$ cat config.mk
export PLATFORM = asap7
export DESIGN_NAME = photonic_adc_accumulator_flat
export DESIGN_NICKNAME = d
export VERILOG_FILES = /design/src/rtl/photonic_adc_accumulator_if.sv /design/src/rtl/photonic_adc_accumulator.sv /design/src/flat_wrapper.sv
export SDC_FILE = /design/constraint.sdc
export NUM_CORES = 1
export LEC_CHECK = 0
export ABC_AREA = 1
export BUFFER_PORTS_ARGS = -buffer_cell BUFx2_ASAP7_75t_R
export CAP_MARGIN = 20
export CELL_PAD_IN_SITES_DETAIL_PLACEMENT = 1
export CELL_PAD_IN_SITES_GLOBAL_PLACEMENT = 2
export CORE_MARGIN = 1
export CORE_UTILIZATION = 32
export CORNER = TC
export DETAILED_ROUTE_END_ITERATION = 6
export PLACE_DENSITY_LB_ADDON = 0.25
export SLEW_MARGIN = 5
export SYNTH_ARGS = -nofsm -noshare
export SYNTH_HDL_FRONTEND = slang
export SYNTH_SLANG_ARGS = --single-unit
$ cat constraint.sdc
# times in ps, capacitances in fF
create_clock -name clk -period 1075 [get_ports clk]
set_clock_uncertainty 10 [all_clocks]
set_input_delay 107.5 -clock clk [delete_from_list [all_inputs] [get_ports clk]]
set_output_delay 107.5 -clock clk [all_outputs]
set_load 2 [all_outputs]
$ cat src/rtl/photonic_adc_accumulator_if.sv
`default_nettype none
// ---------------------------------------------------------------------------
// Module  : photonic_adc_accumulator_if
// Purpose : Sample-in / result-out AXI-Stream bundle of the ADC accumulator.
// Rev     : 1.0  initial release
// ---------------------------------------------------------------------------
interface photonic_adc_accumulator_if #(
  parameter int ACC_WIDTH = 24
);
  logic [255:0]          s_axis_tdata;
  logic                  s_axis_tvalid;
  logic                  s_axis_tready;
  logic [ACC_WIDTH-1:0]  m_axis_tdata;
  logic                  m_axis_tvalid;
  logic                  m_axis_tready;

  // Accumulator side: consumes samples, produces results.
  modport slave (
    input  s_axis_tdata, s_axis_tvalid, m_axis_tready,
    output s_axis_tready, m_axis_tdata, m_axis_tvalid
  );

  // Environment side: produces samples, consumes results.
  modport master (
    output s_axis_tdata, s_axis_tvalid, m_axis_tready,
    input  s_axis_tready, m_axis_tdata, m_axis_tvalid
  );
endinterface
`default_nettype wire

$ cat src/rtl/photonic_adc_accumulator.sv
`default_nettype none
// ---------------------------------------------------------------------------
// Module  : photonic_adc_accumulator
// Purpose : Frames the free-running multiplier ADC stream after a start pulse,
//           sums VECTOR_LEN 8-bit magnitudes into one saturating dot-product
//           result and offers it on a one-entry AXI-Stream output register.
// Rev     : 1.0  initial release
// ---------------------------------------------------------------------------
module photonic_adc_accumulator #(
  parameter int VECTOR_LEN   = 784,
  parameter int START_OFFSET = 10,
  parameter int ACC_WIDTH    = 24
) (
  input  wire logic                    clk,
  input  wire logic                    rst_n,
  input  wire logic                    start,
  photonic_adc_accumulator_if.slave    bus,
  output logic                         busy,
  output logic                         overflow_err
);

  localparam int NUM_BEATS = VECTOR_LEN / 16;
  localparam int BEAT_W    = (NUM_BEATS > 1) ? $clog2(NUM_BEATS) : 1;
  // The wait counter holds START_OFFSET-2 so the ACCUM transition happens
  // on the cycle it reads zero; offsets 0 and 1 never use it.
  localparam int OFF_W     = (START_OFFSET > 2) ? $clog2(START_OFFSET - 1) : 1;
  localparam logic [BEAT_W-1:0] LAST_BEAT = BEAT_W'(NUM_BEATS - 1);
  localparam logic [OFF_W-1:0]  OFF_LOAD  = OFF_W'((START_OFFSET > 2) ? START_OFFSET - 2 : 0);

  if (VECTOR_LEN < 16 || (VECTOR_LEN % 16) != 0 || ACC_WIDTH < 12) begin : g_bad_params
    $error("photonic_adc_accumulator: VECTOR_LEN must be a multiple of 16 >= 16 and ACC_WIDTH >= 12");
  end

  typedef enum logic [1:0] {
    S_IDLE  = 2'd0,
    S_WAIT  = 2'd1,
    S_ACCUM = 2'd2
  } state_t;

  state_t                state_q, state_d;
  logic [OFF_W-1:0]      off_cnt_q, off_cnt_d;
  logic [BEAT_W-1:0]     beat_cnt_q, beat_cnt_d;
  logic                  s1_valid_q, s1_valid_d;
  logic                  s1_first_q, s1_first_d;
  logic                  s1_last_q, s1_last_d;
  logic [11:0]           s1_sum_q, s1_sum_d;
  logic [ACC_WIDTH-1:0]  acc_q, acc_d;
  logic [ACC_WIDTH-1:0]  out_data_q, out_data_d;
  logic                  out_valid_q, out_valid_d;
  logic                  ovf_q, ovf_d;

  logic [11:0]           lane_sum;
  logic                  beat_take;
  logic [ACC_WIDTH:0]    sum_wide;
  logic                  sum_sat;
  logic [ACC_WIDTH-1:0]  sum_clamped;
  logic                  out_accept;
  logic                  unused_lane_bits;

  // Only bits [g*16+7 +: 8] of each lane carry magnitude; the rest is noise.
  assign unused_lane_bits = ^bus.s_axis_tdata;

  // Add the 16 unsigned 8-bit lane magnitudes of the current beat.
  always_comb begin
    lane_sum = '0;
    for (int g = 0; g < 16; g++) begin
      lane_sum = lane_sum + 12'(bus.s_axis_tdata[g*16+7 +: 8]);
    end
  end

  // Framing FSM: skip the multiplier latency, then count valid beats.
  always_comb begin
    state_d    = state_q;
    off_cnt_d  = off_cnt_q;
    beat_cnt_d = beat_cnt_q;
    // With zero offset the start cycle itself carries beat 0.
    beat_take  = bus.s_axis_tvalid &&
                 ((state_q == S_ACCUM) ||
                  (state_q == S_IDLE && start && START_OFFSET == 0));
    case (state_q)
      S_IDLE: begin
        if (start) begin
          if (START_OFFSET <= 1) begin
            state_d = S_ACCUM;
          end else begin
            state_d   = S_WAIT;
            off_cnt_d = OFF_LOAD;
          end
        end
      end
      S_WAIT: begin
        if (off_cnt_q == '0) begin
          state_d = S_ACCUM;
        end else begin
          off_cnt_d = off_cnt_q - OFF_W'(1);
        end
      end
      S_ACCUM: begin
        state_d = S_ACCUM;
      end
      default: begin
        state_d = S_IDLE;
      end
    endcase
    if (beat_take) begin
      if (beat_cnt_q == LAST_BEAT) begin
        beat_cnt_d = '0;
        state_d    = S_IDLE;
      end else begin
        beat_cnt_d = beat_cnt_q + BEAT_W'(1);
      end
    end
  end

  // Two-stage datapath: register the lane sum, then accumulate / publish.
  always_comb begin
    s1_valid_d = beat_take;
    s1_sum_d   = lane_sum;
    s1_first_d = (beat_cnt_q == '0);
    s1_last_d  = (beat_cnt_q == LAST_BEAT);

    sum_wide    = (s1_first_q ? {(ACC_WIDTH+1){1'b0}} : {1'b0, acc_q}) + (ACC_WIDTH+1)'(s1_sum_q);
    sum_sat     = sum_wide[ACC_WIDTH];
    sum_clamped = sum_sat ? {ACC_WIDTH{1'b1}} : sum_wide[ACC_WIDTH-1:0];

    acc_d       = acc_q;
    out_data_d  = out_data_q;
    out_valid_d = out_valid_q;
    ovf_d       = ovf_q | (s1_valid_q & sum_sat);
    out_accept  = out_valid_q & bus.m_axis_tready;

    if (s1_valid_q && !s1_last_q) begin
      acc_d = sum_clamped;
    end
    if (out_accept) begin
      out_valid_d = 1'b0;
    end
    // A finished vector replaces the held result only if that slot is free
    // or being emptied this very edge; otherwise it is lost and flagged.
    if (s1_valid_q && s1_last_q) begin
      if (!out_valid_q || out_accept) begin
        out_valid_d = 1'b1;
        out_data_d  = sum_clamped;
      end else begin
        ovf_d = 1'b1;
      end
    end
  end

  // State, pipeline and output registers with asynchronous clear.
  always_ff @(posedge clk or negedge rst_n) begin
    if (!rst_n) begin
      state_q     <= S_IDLE;
      off_cnt_q   <= '0;
      beat_cnt_q  <= '0;
      s1_valid_q  <= 1'b0;
      s1_first_q  <= 1'b0;
      s1_last_q   <= 1'b0;
      s1_sum_q    <= '0;
      acc_q       <= '0;
      out_data_q  <= '0;
      out_valid_q <= 1'b0;
      ovf_q       <= 1'b0;
    end else begin
      state_q     <= state_d;
      off_cnt_q   <= off_cnt_d;
      beat_cnt_q  <= beat_cnt_d;
      s1_valid_q  <= s1_valid_d;
      s1_first_q  <= s1_first_d;
      s1_last_q   <= s1_last_d;
      s1_sum_q    <= s1_sum_d;
      acc_q       <= acc_d;
      out_data_q  <= out_data_d;
      out_valid_q <= out_valid_d;
      ovf_q       <= ovf_d;
    end
  end

  assign bus.s_axis_tready = 1'b1;
  assign bus.m_axis_tdata  = out_data_q;
  assign bus.m_axis_tvalid = out_valid_q;
  assign busy              = (state_q != S_IDLE);
  assign overflow_err      = ovf_q;

endmodule
`default_nettype wire

$ cat src/flat_wrapper.sv
// flat-port wrapper written by rule: the top's interface ports become plain ports
module photonic_adc_accumulator_flat 
#(
  parameter int VECTOR_LEN   = 784,
  parameter int START_OFFSET = 10,
  parameter int ACC_WIDTH    = 24
)
  (clk, rst_n, start, busy, overflow_err, bus_s_axis_tdata, bus_s_axis_tvalid, bus_m_axis_tready, bus_s_axis_tready, bus_m_axis_tdata, bus_m_axis_tvalid);
  photonic_adc_accumulator_if #(.ACC_WIDTH(ACC_WIDTH)) bus_i ();
  input  wire logic clk;
  input  wire logic rst_n;
  input  wire logic start;
  output logic busy;
  output logic overflow_err;
  input wire logic [$bits(bus_i.s_axis_tdata)-1:0] bus_s_axis_tdata;
  input wire logic [$bits(bus_i.s_axis_tvalid)-1:0] bus_s_axis_tvalid;
  input wire logic [$bits(bus_i.m_axis_tready)-1:0] bus_m_axis_tready;
  output wire logic [$bits(bus_i.s_axis_tready)-1:0] bus_s_axis_tready;
  output wire logic [$bits(bus_i.m_axis_tdata)-1:0] bus_m_axis_tdata;
  output wire logic [$bits(bus_i.m_axis_tvalid)-1:0] bus_m_axis_tvalid;
  assign bus_i.s_axis_tdata = bus_s_axis_tdata;
  assign bus_i.s_axis_tvalid = bus_s_axis_tvalid;
  assign bus_i.m_axis_tready = bus_m_axis_tready;
  assign bus_s_axis_tready = bus_i.s_axis_tready;
  assign bus_m_axis_tdata = bus_i.m_axis_tdata;
  assign bus_m_axis_tvalid = bus_i.m_axis_tvalid;
  photonic_adc_accumulator #(.VECTOR_LEN(VECTOR_LEN), .START_OFFSET(START_OFFSET), .ACC_WIDTH(ACC_WIDTH)) u_core (.clk(clk), .rst_n(rst_n), .start(start), .bus(bus_i), .busy(busy), .overflow_err(overflow_err));
endmodule
==> impl_metrics.ini, run 1 <==
[detailed_routing]
dr_wl_m3_um = 896
drtAntennaViolNets = 0
drt-m2-wl_um = 806
drc = 0
wirelength_um = 2000
wl_per_cell_um = 1.61
dr_total_vias = 6952
drt_iter0_markers = 121
viasPerCell = 5.58
drtPass1Iterations = 3
m4_wirelength_um = 210

[placement]
gp_congestion = 0.548
place_hpwl_um = 1780
port_buffers = 159

[grt]
use_m2 = 0.143
grt_start_max_net_pins = 78
m3_usage = 0.117
grt_overflow = 0
gr-max-usage-layer = M2
use_m4 = 0.0340
grt_pass1_vias = 7420
groute.usage.overall = 0.0638
grt_pass1_wl_um = 3430

[cts]
cts_hold_buf = 0
cts_max_level = 3
root_buffer = BUFx4
worstSkewPairLatency_ps = 67
cts_setup_buffers = 0
clkTransAtPathRegs_ps = 29
tritoncts.num_buffers = 9
cts_tree = done
clkSinkCount = 77
clk_path_buf_depth = 2
cts_resized = 0

[critical_path]
crit_top_cell = FAx1
r2r-start = u_core.s1_first_q
max_stage_delay_ps = 77
critical_path_class = in2reg
r2r_slack_ps = 426
critical_path.max_fanout = 4
startpoint_type = input port
worstSetupEndpointType = register
worstPathRequired_ps = 1112
slowest_stage = FAx1
cp.arrival_ps = 991
reg2regPathDepth = 17
r2r-end = u_core.bus.m_axis_tdata[16]

[sta]
post-route-period-util = 0.887
hold_viol = 0
drv_slew = 0
max_freq_mhz = 1050
finalSetupTns_ps = 0
fin_crit_ps = 954
rsz0062_at_grt = false
slew_headroom = 0.272
tightest_slew_ps = 233
setup_viol = 0

[min_path]
holdPathEnd = u_core.off_cnt_q[3]
hp-class = reg2reg
hold_depth = 1
hp-start = u_core.off_cnt_q[3]

[run]
maxCapViolations = 0

[floorplanning]
rows = 68
die_area_um2 = 418
die_w_um = 20.4
start_util = 0.322
die_h_um = 20.4
core_area_um2 = 338
io_pins = 289

[synthesis]
syn_area_per_cell_um2 = 0.125
ys_types = 39
yosys_warnings = 1
synthCells = 871
synth-seq-cells = 77
ys_seq_area_frac = 0.268
netlist_area_um2 = 109

[run_status]
status = complete, no violations

[layout]
nFillCells = 2161
area_delta_synth_final_pct = 18.3
final_common_cell = INVx1
drive_gt1_frac = 0.267
nNetsFinal = 1471
diodes = 0
mostFrequentLayoutCells = INVx1 (272), BUFx2 (159), FAx1 (105)
routing by layer:
layer	vias up	part of all wire
M1	2709	-
M2	3915	0.40
M3	248	0.45
M4	80	0.10
M5	0	0.043
M6	0	0
M7	-	0
through the flow:
| stage | hold WS (ps) | instance area [µm²] | worst slack, ps | cells | utilization |
|---|---|---|---|---|---|
| after global placement | 52.7 | 126 | 41.6 | 1228 | 0.372 |
| after detailed placement | 53.0 | 126 | 38.7 | 1228 | 0.372 |
| after floorplan | 49.6 | 112 | 124 | 948 | - |
| after CTS | 51.6 | 128 | 108 | 1244 | 0.378 |
| after global routing | 50.2 | 129 | 66.9 | 1246 | 0.381 |
| final | 51.8 | 129 | 121 | 1246 | 0.381 |
cell type report:
| cell class | instances | area [µm²] | share of cell area |
|---|---|---|---|
| repair buffers | 166 | 12.9 | 0.100 |
| flip-flops and latches | 77 | 29.2 | 0.227 |
| inverters | 278 | 12.3 | 0.0954 |
| clock buffers | 9 | 0.919 | 0.00713 |
| tie cells | 78 | 3.41 | 0.0265 |
| clock inverters | 7 | 1.11 | 0.00860 |
| multi-input cells | 495 | 65.0 | 0.505 |
| well taps | 136 | 3.97 | 0.0308 |
registers in the layout (all words and copies together), names as in the netlist:
register and flops:
u_core.acc_q 24, u_core.bus.m_axis_tdata 24, u_core.s1_sum_q 12, u_core.beat_cnt_q 6, u_core.off_cnt_q 4, u_core.state_q 2
u_core.bus.m_axis_tvalid 1, u_core.overflow_err 1, u_core.s1_first_q 1, u_core.s1_last_q 1, u_core.s1_valid_q 1
cell usage after synthesis (all sizes together):
cell | n | area share
AND2 | 22 | 0.018
AND3 | 23 | 0.018
AND4 | 2 | 0.0019
AO21 | 31 | 0.025
AO22 | 2 | 0.0024
AO221 | 1 | 0.0013
AOI21 | 66 | 0.071
AOI211 | 1 | 0.0016
AOI22 | 2 | 0.0027
AOI221 | 1 | 0.0019
BUF | 20 | 0.021
DFFASRHQN | 77 | 0.27
FA | 105 | 0.20
INV | 278 | 0.11
MAJ | 1 | 0.0012
NAND2 | 29 | 0.024
NAND3 | 10 | 0.015
NOR2 | 95 | 0.085
NOR3 | 3 | 0.0068
OA21 | 13 | 0.012
OA211 | 2 | 0.0021
OAI21 | 27 | 0.029
OAI22 | 2 | 0.0027
OR2 | 2 | 0.0016
OR3 | 6 | 0.0048
OR4 | 1 | 0.00094
TIEHI | 1 | 0.00040
XNOR2 | 8 | 0.012
XOR2 | 40 | 0.059
logic make-up (layout without fill, tap and decap cells):
group           count (synthesis)  after routing  synth area share
buf+inv                       298            460             0.134
fa+ha+maj                     106            106             0.198
flops                          77             77             0.268
simple gates                  193            193             0.177
xor+xnor                       48             48            0.0707
other cells                     1             78          0.000402
compound gates                148            148             0.152
critical path, delay by kind of cell:
kind            cells  cell delay [ps]
fa+ha+maj           9              448
compound gates      6              138
xor+xnor            2               96
simple gates        4               75
buf+inv             7              124
how the worst max path moves through the flow:
| stage | start | end | slack [ps] | cells past startpoint |
|---|---|---|---|---|
| 4_1_cts | bus_s_axis_tdata[23] | u_core.s1_sum_q[11] | 108 | 28 |
| 5_1_grt | bus_s_axis_tdata[23] | u_core.s1_sum_q[11] | 67 | 28 |
| 2_1_floorplan | bus_s_axis_tdata[7] | u_core.s1_sum_q[11] | 124 | 27 |
| 3_5_place_dp | bus_s_axis_tdata[23] | u_core.s1_sum_q[11] | 39 | 28 |
| 3_3_place_gp | bus_s_axis_tdata[23] | u_core.s1_sum_q[11] | 42 | 28 |
| 6_report | bus_s_axis_tdata[23] | u_core.s1_sum_q[11] | 121 | 28 |
Power of run 1 is not shown: default switching activity piles up to over one toggle a cycle in this logic, so the estimate is an artifact.
==> inputs of run 2 (changes only) <==
--- a/config.mk
+++ b/config.mk
@@ -15,6 +15,7 @@
 export CORNER = TC
 export DETAILED_ROUTE_END_ITERATION = 6
 export PLACE_DENSITY_LB_ADDON = 0.25
+export REMOVE_ABC_BUFFERS = 1
 export SLEW_MARGIN = 5
 export SYNTH_ARGS = -nofsm -noshare
 export SYNTH_HDL_FRONTEND = slang
==> impl_metrics.ini, run 2 (synthesis gave the netlist of run 1 again) <==
[cts]
clk_path_buf_depth = 2
cts_tree = done
cts_setup_buffers = 0
cts_max_level = 3
cts_hold_buf = 0
tritoncts.num_buffers = 9
root_buffer = BUFx4
clkTransAtPathRegs_ps = 27
cts_resized = 0
worstSkewPairLatency_ps = 66
clkSinkCount = 77

[floorplanning]
start_util = 0.322
die_h_um = 20.4
rows = 68
core_area_um2 = 338
io_pins = 289
die_area_um2 = 418
die_w_um = 20.4

[detailed_routing]
drtAntennaViolNets = 0
viasPerCell = 5.55
wl_per_cell_um = 1.63
dr_total_vias = 6919
dr_wl_m3_um = 943
drtPass1Iterations = 3
drt-m2-wl_um = 795
drc = 0
drt_iter0_markers = 160
wirelength_um = 2030
m4_wirelength_um = 203

[grt]
grt_pass1_wl_um = 3480
grt_start_max_net_pins = 77
grt_pass1_vias = 7460
grt_overflow = 0
groute.usage.overall = 0.0644

[layout]
drive_gt1_frac = 0.267
mostFrequentLayoutCells = INVx1 (272), BUFx2 (160), FAx1 (105)
area_delta_synth_final_pct = 17.9
nNetsFinal = 1471
final_common_cell = INVx1
nFillCells = 2206
diodes = 0

[sta]
fin_crit_ps = 953
hold_viol = 0
setup_viol = 0
slew_headroom = 0.279
rsz0062_at_grt = false
finalSetupTns_ps = 0
tightest_slew_ps = 231
drv_slew = 0
max_freq_mhz = 1050
post-route-period-util = 0.887

[run_status]
status = complete, no violations

[run]
maxCapViolations = 0

[placement]
port_buffers = 159
place_hpwl_um = 1800
gp_congestion = 0.535

[critical_path]
worstPathRequired_ps = 1111
startpoint_type = input port
cp.arrival_ps = 989
critical_path_class = in2reg
worstSetupEndpointType = register
critical_path.max_fanout = 4
reg2regPathDepth = 18

[min_path]
hp-class = in2async
[run 2: changes by cell type in the layout (fill, tap and decap cells not counted), sizes merged]
| cell | change |
|---|---|
| INV | -1 |
| CKINVDC | -2 |
| BUF | +3 |
[run 2: critical path: stages]
cell and delay, ps:
BUFx2 16, AND2x2 24, FAx1 18, INVx1 17
AO21x1 23, AO21x1 24, NAND2x1 10, AO22x1 31
MAJx2 30, FAx1 61, INVx1 18, FAx1 56
INVx1 20, FAx1 36, FAx1 76, XOR2x2 50
FAx1 46, INVx1 17, FAx1 62, INVx1 17
FAx1 63, XNOR2x2 47, INVx1 19, AND2x2 26
AOI221x1 22, NOR2x1 16, AO21x1 18, AO21x1 18
[run 2: per-layer routing]
| metal | track usage | share of wire |
|---|---|---|
| M3 | 0.124 | 0.47 |
| M4 | 0.0311 | 0.10 |
| M2 | 0.141 | 0.39 |
| M7 | 0 | 0 |
| M6 | 0 | 0 |
| M5 | 0.0205 | 0.041 |
[run 2: metrics by stage]
stage / instance area [µm²] / setup WS (ps) / utilization / hold slack, ps / std cells
4_1_cts: 128 / 112 / 0.378 / 12.7 / 1244
6_report: 128 / 122 / 0.379 / 15.5 / 1246
3_5_place_dp: 126 / 44.5 / 0.372 / 51.9 / 1228
2_1_floorplan: 110 / 124 / - / 49.6 / 928
5_1_grt: 128 / 75.1 / 0.379 / 9.15 / 1246
3_3_place_gp: 126 / 46.2 / 0.372 / 52.2 / 1228
[run 2: worst paths after layout]
check	startpoint	to	slack [ps]
worst max-delay path	bus_s_axis_tdata[23]	u_core.s1_sum_q[11]	122
worst min register to register	u_core.off_cnt_q[3]	u_core.off_cnt_q[3]	51
worst min-delay path	rst_n	u_core.bus.m_axis_tdata[22]	15
worst max register to register	u_core.s1_first_q	u_core.bus.m_axis_tdata[13]	369
min in group clk	u_core.off_cnt_q[3]	u_core.off_cnt_q[3]	51
max in group asynchronous	rst_n	u_core.s1_first_q	927
[run 2: cell type report]
type,instances,area [µm²],area share
Multi-Input combinational cell,495,65.0,0.507
Clock buffer,12,1.40,0.0109
Timing Repair Buffer,166,12.7,0.0988
Tap cell,136,3.97,0.0309
Tie cell,78,3.41,0.0266
Clock inverter,4,0.350,0.00273
Inverter,278,12.3,0.0958
Sequential cell,77,29.2,0.228
Power of run 2 is left out for the same reason.
==> inputs of run 3 (changes only) <==
--- a/config.mk
+++ b/config.mk
@@ -13,6 +13,7 @@
 export CORE_MARGIN = 1
 export CORE_UTILIZATION = 32
 export CORNER = TC
+export CTS_BUF_LIST = BUFx16f_ASAP7_75t_R
 export DETAILED_ROUTE_END_ITERATION = 6
 export PLACE_DENSITY_LB_ADDON = 0.25
 export REMOVE_ABC_BUFFERS = 1
==> impl_metrics.ini, run 3 (synthesis gave the netlist of run 1 again) <==
[sta]
fin_crit_ps = 973
finalSetupTns_ps = 0
slew_headroom = 0.279
rsz0062_at_grt = false
setup_viol = 0
max_freq_mhz = 1030
hold_viol = 0
drv_slew = 0
post-route-period-util = 0.905
holdWs_ps = 37.8
tightest_slew_ps = 231

[layout]
final_common_cell = INVx1
nFillCells = 2200
area_delta_synth_final_pct = 19.4
diodes = 0
mostFrequentLayoutCells = INVx1 (273), BUFx2 (159), FAx1 (105)
nNetsFinal = 1471
drive_gt1_frac = 0.266

[critical_path]
reg2regPathDepth = 18
critical_path_class = in2reg
cp.arrival_ps = 989
slowest_stage = FAx1
endpoint = u_core.s1_sum_q[11]
startpoint = bus_s_axis_tdata[23]
r2r-end = u_core.bus.m_axis_tdata[13]
crit_top_cell = FAx1
worstSetupPathDepth = 28
worstSetupEndpointType = register
max_stage_delay_ps = 76
worstPathRequired_ps = 1092
critPathTopFamily = adder cells
r2r-start = u_core.s1_first_q
critical_path_buf_inv_count = 7
startpoint_type = input port
r2r_slack_ps = 366
critical_path.max_fanout = 4

[cts]
cts_resized = 0
cts_hold_buf = 0
tritoncts.num_buffers = 9
clkTransAtPathRegs_ps = 11
clk_path_buf_depth = 2
cts_tree = done
root_buffer = BUFx16f
worstSkewPairLatency_ps = 49
cts_setup_buffers = 0
clkSinkCount = 77
cts_max_level = 3

[floorplanning]
start_util = 0.322
die_area_um2 = 418
core_area_um2 = 338
die_w_um = 20.4
io_pins = 289
rows = 68
die_h_um = 20.4

[detailed_routing]
drtAntennaViolNets = 0
dr_total_vias = 6911
wirelength_um = 2030
wl_per_cell_um = 1.63
viasPerCell = 5.55
drt_iter0_markers = 143
drc = 0
drtPass1Iterations = 3

[grt]
groute.usage.overall = 0.0644
grt_pass1_vias = 7447
grt_overflow = 0
grt_pass1_wl_um = 3490
grt_start_max_net_pins = 77

[placement]
gp_congestion = 0.535
place_hpwl_um = 1800
port_buffers = 159

[run]
maxCapViolations = 0

[run_status]
status = complete, no violations

[min_path]
hp-class = in2async
[run 3: cell types whose count changed in the layout (fill, tap and decap cells not counted), sizes merged]
cell  change
INV       +3
BUF       -3
[run 3: metrics by stage]
step | utilization | instances | area, µm² | worst slack [ps]
finish | 0.384 | 1246 | 130 | 102
global route | 0.384 | 1246 | 130 | 51.7
CTS | 0.382 | 1244 | 129 | 91.6
detailed placement | 0.372 | 1228 | 126 | 44.5
global placement | 0.372 | 1228 | 126 | 46.2
floorplan | - | 928 | 110 | 124
[run 3: final cells by class]
class | count | area [µm²] | share of cell area
clock buffer | 9 | 2.89 | 0.0222
clock inverter | 7 | 0.510 | 0.00393
inverter | 278 | 12.3 | 0.0946
multi-input combinational | 495 | 65.0 | 0.500
sequential | 77 | 29.2 | 0.225
tap | 136 | 3.97 | 0.0305
tie | 78 | 3.41 | 0.0263
timing repair buffer | 166 | 12.7 | 0.0975
[run 3: worst min path at each step]
stage	endpoint	slack (ps)	cells after the start
4_1_cts	u_core.bus.m_axis_tdata[22]	34	1
3_3_place_gp	u_core.off_cnt_q[3]	52	1
2_1_floorplan	u_core.off_cnt_q[3]	50	1
6_report	u_core.bus.m_axis_tdata[22]	38	1
5_1_grt	u_core.bus.m_axis_tdata[22]	35	1
3_5_place_dp	u_core.off_cnt_q[3]	52	1
[run 3: routing by layer]
layer,track usage,routed length [µm],vias up
M7,0,0,-
M6,0,0,0
M5,0.0199,81,0
M4,0.0311,201,76
M3,0.124,946,258
M2,0.141,797,3868
M1,-,-,2709
Power of run 3 is left out for the same reason.
